`config.mk`:
```
export PLATFORM = asap7
export DESIGN_NAME = mem_access_unit
export DESIGN_NICKNAME = d
export VERILOG_FILES = /design/src/rtl/mem_access_unit.sv
export SDC_FILE = /design/constraint.sdc
export NUM_CORES = 1
export LEC_CHECK = 0
export ABC_AREA = 0
export BUFFER_PORTS_ARGS = -buffer_cell BUFx2_ASAP7_75t_R
export CORE_MARGIN = 1
export CORE_UTILIZATION = 25
export CORNER = TC
export CTS_BUF_LIST = BUFx16f_ASAP7_75t_R
export CTS_CLUSTER_DIAMETER = 8
export DETAILED_ROUTE_END_ITERATION = 6
export PLACE_DENSITY = 0.5
export SYNTH_ARGS = -nofsm -noshare
export SYNTH_HDL_FRONTEND = slang
export SYNTH_SLANG_ARGS = --single-unit
```
`constraint.sdc`:
```
# times in ps, capacitances in fF
create_clock -name clk -period 520 [get_ports clk]
set_input_delay 26 -clock clk [delete_from_list [all_inputs] [get_ports clk]]
set_output_delay 26 -clock clk [all_outputs]
set_load 1 [all_outputs]
```
`src/rtl/mem_access_unit.sv`:
```
// -----------------------------------------------------------------------------
// mem_access_unit
//
// Load/store initiator sitting between the Mem pipeline stage and a word-wide
// data memory (synchronous write, asynchronous read, indexed by addr[12:2]).
//
//   * Word, halfword and byte loads complete combinationally. The selected
//     little-endian lane is sign- or zero-extended.
//   * Aligned word stores write at the current edge.
//   * Sub-word stores use a two-cycle read-modify-write. The first cycle stalls
//     the pipeline and captures the old word. The second cycle writes the
//     merged word.
//   * Misaligned requests are flagged, suppressed and counted. The counter
//     saturates.
//
// Ports
//   clk, rst       rising-edge clock, synchronous active-high reset
//   Mem_ALUout     effective byte address
//   Mem_datain     store data (low byte/half used for sub-word stores)
//   Mem_MemRd      load request
//   Mem_MemWr      store request (wins if both requests are asserted)
//   Mem_Size       00 byte, 01 half, 10/11 word
//   Mem_Unsigned   1 = zero-extend load, 0 = sign-extend load
//   Mem_Do         extended load result
//   Mem_Stall      freeze the upstream pipeline this cycle
//   Mem_AddrErr    current request is misaligned
//   Mem_ErrCnt     saturating count of misaligned requests
//   dm_addr        data memory address
//   dm_wdata       data memory write data
//   dm_we          data memory write enable
//   dm_rdata       data memory asynchronous read data
// -----------------------------------------------------------------------------
module mem_access_unit #(
    parameter int ERR_CNT_W = 8
) (
    input  logic                 clk,
    input  logic                 rst,
    input  logic [31:0]          Mem_ALUout,
    input  logic [31:0]          Mem_datain,
    input  logic                 Mem_MemRd,
    input  logic                 Mem_MemWr,
    input  logic [1:0]           Mem_Size,
    input  logic                 Mem_Unsigned,
    output logic [31:0]          Mem_Do,
    output logic                 Mem_Stall,
    output logic                 Mem_AddrErr,
    output logic [ERR_CNT_W-1:0] Mem_ErrCnt,
    output logic [31:0]          dm_addr,
    output logic [31:0]          dm_wdata,
    output logic                 dm_we,
    input  logic [31:0]          dm_rdata
);

    typedef enum logic {
        IDLE   = 1'b0,
        RMW_WR = 1'b1
    } state_t;

    localparam logic [1:0] SIZE_BYTE = 2'b00;
    localparam logic [1:0] SIZE_HALF = 2'b01;

    state_t                 state, state_next;
    logic [31:0]            hold_addr;
    logic [31:0]            hold_word;
    logic [15:0]            hold_data;
    logic [1:0]             hold_size;
    logic [ERR_CNT_W-1:0]   err_cnt;

    logic                   is_byte, is_half, is_word;
    logic                   misaligned;
    logic                   addr_err;
    logic                   rmw_start;
    logic [7:0]             ld_byte;
    logic [15:0]            ld_half;
    logic [31:0]            ld_value;
    logic [31:0]            lane_mask;
    logic [31:0]            lane_data;
    logic [31:0]            merged_word;

    // Request decode. Size 11 is reserved and behaves as a word access.
    assign is_byte = (Mem_Size == SIZE_BYTE);
    assign is_half = (Mem_Size == SIZE_HALF);
    assign is_word = !is_byte && !is_half;

    assign misaligned = (is_half && Mem_ALUout[0]) ||
                        (is_word && (Mem_ALUout[1:0] != 2'b00));

    // Alignment is only judged in IDLE. In RMW_WR the inputs still show the
    // instruction that was already accepted.
    assign addr_err  = (state == IDLE) && (Mem_MemRd || Mem_MemWr) && misaligned;
    assign rmw_start = (state == IDLE) && Mem_MemWr && !misaligned && !is_word;

    // Load lane selection, little-endian.
    always_comb begin
        case (Mem_ALUout[1:0])
            2'd0:    ld_byte = dm_rdata[7:0];
            2'd1:    ld_byte = dm_rdata[15:8];
            2'd2:    ld_byte = dm_rdata[23:16];
            default: ld_byte = dm_rdata[31:24];
        endcase
        ld_half = Mem_ALUout[1] ? dm_rdata[31:16] : dm_rdata[15:0];

        if (is_byte) begin
            ld_value = {{24{!Mem_Unsigned && ld_byte[7]}}, ld_byte};
        end else if (is_half) begin
            ld_value = {{16{!Mem_Unsigned && ld_half[15]}}, ld_half};
        end else begin
            ld_value = dm_rdata;
        end
    end

    // RMW merge. Replicate the new data across all lanes, then keep only the
    // target lane of it.
    always_comb begin
        if (hold_size == SIZE_BYTE) begin
            lane_mask = 32'h0000_00FF << {hold_addr[1:0], 3'b000};
            lane_data = {4{hold_data[7:0]}};
        end else begin
            lane_mask = 32'h0000_FFFF << {hold_addr[1], 4'b0000};
            lane_data = {2{hold_data}};
        end
        merged_word = (hold_word & ~lane_mask) | (lane_data & lane_mask);
    end

    // Next-state and output logic.
    // NOTE: every output gets a default before any branch. A path that leaves
    // a signal unassigned in always_comb would infer a latch.
    always_comb begin
        state_next  = state;
        Mem_Do      = 32'h0;
        Mem_Stall   = 1'b0;
        Mem_AddrErr = 1'b0;
        dm_addr     = Mem_ALUout;
        dm_wdata    = Mem_datain;
        dm_we       = 1'b0;

        case (state)
            IDLE: begin
                if (addr_err) begin
                    Mem_AddrErr = 1'b1;
                end else if (Mem_MemWr) begin
                    if (is_word) begin
                        dm_we = 1'b1;
                    end else begin
                        Mem_Stall  = 1'b1;
                        state_next = RMW_WR;
                    end
                end else if (Mem_MemRd) begin
                    Mem_Do = ld_value;
                end
            end
            RMW_WR: begin
                dm_addr    = hold_addr;
                dm_wdata   = merged_word;
                dm_we      = 1'b1;
                state_next = IDLE;
            end
            default: state_next = IDLE;
        endcase

        // No write may reach the memory while reset is asserted.
        if (rst) begin
            dm_we = 1'b0;
        end
    end

    // NOTE: sequential state uses non-blocking assignments only, so every
    // register samples the values from before the edge.
    always_ff @(posedge clk) begin
        if (rst) begin
            state     <= IDLE;
            hold_addr <= 32'h0;
            hold_word <= 32'h0;
            hold_data <= 16'h0;
            hold_size <= 2'b00;
            err_cnt   <= '0;
        end else begin
            state <= state_next;
            if (rmw_start) begin
                hold_addr <= Mem_ALUout;
                hold_word <= dm_rdata;
                hold_data <= Mem_datain[15:0];
                hold_size <= Mem_Size;
            end
            if (addr_err && (err_cnt != '1)) begin
                err_cnt <= err_cnt + ERR_CNT_W'(1);
            end
        end
    end

    assign Mem_ErrCnt = err_cnt;

endmodule

```
# Yosys cells after proc, flatten, opt, wreduce, memory -nomap -nowiden
# Cells that the tools add are included.
# Widths: inputs -> output; s select.
# word_totals
input_bits,103
wordCells,64
reg_bits,91
out_inout_bits,107
# classes
add_sub_neg,1
bitwise,5
mux,24
n_shift,2
reduce_logical,22
n_eq_ne,4
# ops
op,count
$mux 32,10
$and 32x32->32,2
$not 32->32,1
$or 32x32->32,1
$shl 16x5->32 const A,1
$shl 8x5->32 const A,1
$pmux 8 s3,1
$mux 16,1
$logic_and 1x1->1,11
$mux 1,10
$add 8x1->8 const B,1
$ne 8x8->1 const B,1
$logic_not 2->1,3
$logic_not 1->1,5
$eq 2x1->1 const B,2
$pmux 1 s2,2
$eq 2x2->1 const B,1
$logic_or 1x1->1,2
$reduce_bool 2->1,1
$not 1->1,1

# Logic depth before layout (Yosys ltp)
# logic_depth
depth_word,9
depth_mapped,6
mapped_depth_nobuf,5

# Worst setup path before layout
# No wires, ideal clock.
# synth_path
kind,flip-flop to output port
start,register hold_size[1]
end,output port dm_wdata[1]
path_buffers,2
slack_ps,275.3
arrival_time_ps,218.7
required_ps,494.0
path_stages_with_launch,7
cell_sequence,DFFHQNx1 BUFx3 NAND2x1 BUFx3 OA211x2 AOI211x1 AO21x1
# synth_via
elab_chain_len,6
word_cells_on_any_way,7
cone_classes,2 x mux; 4 x bitwise; 1 x reduce/logical
# synth_rtl
item,line,text
"start, declared",66,logic [1:0] hold_size;
"start signal, assigned",183,hold_size <= Mem_Size;
$logic_not 2->1 *,115,if (hold_size == SIZE_BYTE) begin
$mux 32 *,115,
$not 32->32,122,merged_word = (hold_word & ~lane_mask) | (lane_data & lane_mask);
$and 32x32->32,122,
$or 32x32->32 *,122,
$mux 32 *,137,case (state)
"end, declared",49,"output logic [31:0] dm_wdata,"
# Mark *: on every way between the ends. The rest lies on a longest branch, timed or not.

# Final worst setup path
# layout_path
start,register hold_addr[0]
end,output port dm_wdata[26]
# layout_via
elab_chain_len,6
word_cells_on_any_way,7
cone_classes,1 x shift; 2 x mux; 4 x bitwise
# layout_rtl
item,line,text
"start, declared",63,logic [31:0] hold_addr;
"start signal, assigned",180,hold_addr <= Mem_ALUout;
$shl 8x5->32 *,116,"lane_mask = 32'h0000_00FF << {hold_addr[1:0], 3'b000};"
$mux 32 *,115,
$not 32->32,122,
$and 32x32->32,122,
$or 32x32->32 *,122,
$mux 32 *,137,
# Marks and branches as above.

==> results.md <==
* Status: finished clean
* Post-synth top area share at between 20% and 30%
* Die Y at roughly 21 um
* Die Area at between 400 and 500 sq um
* CTS tree: built
* Crit path buffers/inverters at 1
* Sequential share of the synthesized area at between 20% and 30%
* Global-route wire length before repair at between 4000 and 5000 um
* Reg2Reg Setup Slack at about 210 ps
* DRT iter0 DRCs at 302
* Nets at between 900 and 1000
* Ys flop type: DFFHQNx1
* CP top delay family: simple AND/OR/NAND/NOR gates
* GR Overflow Total at 0
* Clock Skew at 3.26 ps
* Synth cell types at 32
* Path type of the worst setup path: register to primary output
* Port bufs at around 210
* CTS Buf Count at 9
* Slowest cell delay on critical path at about 110 ps
* Number of global-route vias before repair at about 7000
* IO Count at 210
* Synthesized area at approximately 90 sq um
* Top area cells in the synthesized netlist: DFFHQNx1 (30%), OA211x2 (18%), NAND2x1 (11%)
* Worst Tran Pin Value at 230 ps
* Final instance area at around 110 sq um
* Share of cells above drive strength 1 at 52.8%
* Cell taking the most area after synthesis: DFFHQNx1
* # diodes at 0
* Minimum clock period at 425 ps
* Crit-path max FO at 21
* Root buffer cell: BUFx16f
* RD Place Congestion at 0.561
* Final period util at 81.8%
* Clock Sink Count at 91
* Worst-path clk slew at around 14 ps
* # Max-Cap Violations at 0
* Area grow syn2layout at 21.1%
* Drc violations at 0
* Setup crit start kind: register
* Vias at between 7000 and 8000
* Vias per std cell at a little under 8
* Max Fclk at 2350 MHz
* Warnings, synthesis at 1
* Final hold violations at 0
* Area after DPL at between 100 and 150 sq um
* Req. time, crit path at ~490 ps
* 1st-pass router iterations at 4
* Slew HR at between 20% and 30%
* Fill cells at 1740
* Post-synthesis cell count at slightly above 700
* Largest net degree at the start of global routing at between 60 and 70
* RSZ-0062 raised after global routing: false
* Drt wl/cell at roughly 2.7 um
* Die W at around 21 um
* Final worst slack at around 95 ps
* Worst-Skew Late Latency at roughly 49 ps
* Max Slew Vio Count at 0
* Synth Area per Inst at about 0.12 sq um
* Core area at roughly 350 sq um
* Post-route ant nets at 0
* Leak at around 0.093 uW
* HP Class: primary input to register
* Clock buffer depth at 2
* Worst VDD drop at around 2.0 mV
* WP data arrival at between 300 and 400 ps
* Register bit total from synthesis at 91
* Power Total at ~620 uW
* Ys async rst share at 0%
* Pwr per Cell Area at 5710 nW/um^2
* Setup TNS at 0 ps
* Routed wire length at between 2000 and 3000 um
* CP Capture Type: primary output
* # rows at between 60 and 70
* H-tree levels at 3
* # Post-CTS Setup Buffers at 0
* Final Setup Violations at 0
* Crit-path cells: NAND3x1 -> NAND2x1 -> OA211x2 -> AOI21x1 -> BUFx2
* Slowest CP cell: DFFHQNx1
* Tot GR Track Use at 7.38%
* Post-CTS Resized at 0
* Pre-CTS setup slack at around 150 ps
* Initial core utilization at between 20% and 30%
* Syn nets at 829
* DP HPWL at approximately 2100 um
==> cell type report <==
cell class                      count  area (sq um)  area share (%)
Sequential cell                    91          26.6            24.5
Clock buffer                        9          2.89            2.66
Multi-Input combinational cell    526          55.8            51.4
Tap cell                          138          4.02            3.71
Inverter                           36          1.66            1.53
Clock inverter                      7          1.46            1.34
Timing Repair Buffer              218          16.2            14.9
==> where the power goes <==
part / internal, uW / switching (uW) / total, uW
Combinational: 77.1 / 70.3 / 147
Sequential: 226 / 14.1 / 240
Clock: 129 / 103 / 232
Total: 432 / 188 / 619
==> per-stage QoR <==
step | hold slack, ps | std cells | util (%)
global route | 6.53 | 1025 | 30.8
detailed placement | 56.2 | 1008 | 29.6
finish | 8.86 | 1025 | 30.8
floorplan | 20.7 | 726 | -
CTS | 5.34 | 1025 | 30.8
global placement | 56.1 | 1008 | 29.6
==> path summary, 6_finish.rpt <==
| path | start | end | depth (start not counted) |
|---|---|---|---|
| setup reg to reg | state | hold_word[3] | 4 |
| hold / removal | Mem_ALUout[17] | hold_addr[17] | 2 |
| hold reg to reg | Mem_ErrCnt[7] | Mem_ErrCnt[7] | 1 |
| setup / recovery | hold_addr[0] | dm_wdata[26] | 5 |
==> routing by layer <==
metal,vias to the layer above,track usage [%],wire (um)
M1,2998,-,-
M2,4313,19.1,1220
M3,478,12.2,1140
M4,133,2.76,277
M5,0,2.38,127
M6,0,0,0
M7,-,0,0
==> cells by family (layout without fill, tap and decap cells) <==
logic type	Yosys count	count (layout)	share of synthesized area, %
AO/OA/AOI/OAI	343	343	43.5
AND/OR/NAND/NOR	183	183	18.7
buffers and inverters	109	270	8.17
flip-flops	91	91	29.6
==> placed cells by master (no fill, tap or decap), types with 5 or more instances in the layout <==
cell type / netlist / layout
OR4x1: 5 / 5
AND2x2: 15 / 15
BUFx16f: 0 / 9
DFFHQNx1: 91 / 90
OA21x2: 62 / 62
AO221x1: 6 / 6
AND4x1: 15 / 15
BUFx2: 59 / 210
AO21x1: 70 / 70
BUFx3: 10 / 5
AOI21x1: 19 / 19
OA211x2: 140 / 140
INVx1: 34 / 32
AO22x1: 17 / 17
NAND2x1: 117 / 117
AND3x1: 16 / 16
AO222x2: 6 / 6
AOI211x1: 18 / 18
==> registers in the layout (all words and copies together) (netlist names) <==
signal      count
Mem_ErrCnt      8
hold_addr      32
hold_data      16
hold_size       2
hold_word      32
state           1
==> worst reg2reg max path, delay by kind of cell (launching register included) <==
kind | cells | stage delay, ps
buffers and inverters | 1 | 68
AOI/OAI and AO/OA | 1 | 38
and+or+nand+nor | 2 | 113
DFF | 1 | 79
==> timing repair <==
action	4_1_cts	5_1_grt
hold buffers	1	0
setup endpoints to repair	0	0
endpoints found under the hold margin	2	0
==> synthesized netlist by cell type (2+ instances only) <==
master	n
OA211x2	140
NAND2x1	117
DFFHQNx1	91
AO21x1	70
OA21x2	62
BUFx2	59
INVx1	34
AOI21x1	19
AOI211x1	18
AO22x1	17
AND3x1	16
AND2x2	15
AND4x1	15
BUFx3	10
AO221x1	6
AO222x2	6
OR4x1	5
NOR2x1	4
OAI21x1	4
OR3x1	3
BUFx4f	2
BUFx6f	2
OR2x2	2
Note: power is estimated with default switching activity, not from simulation.
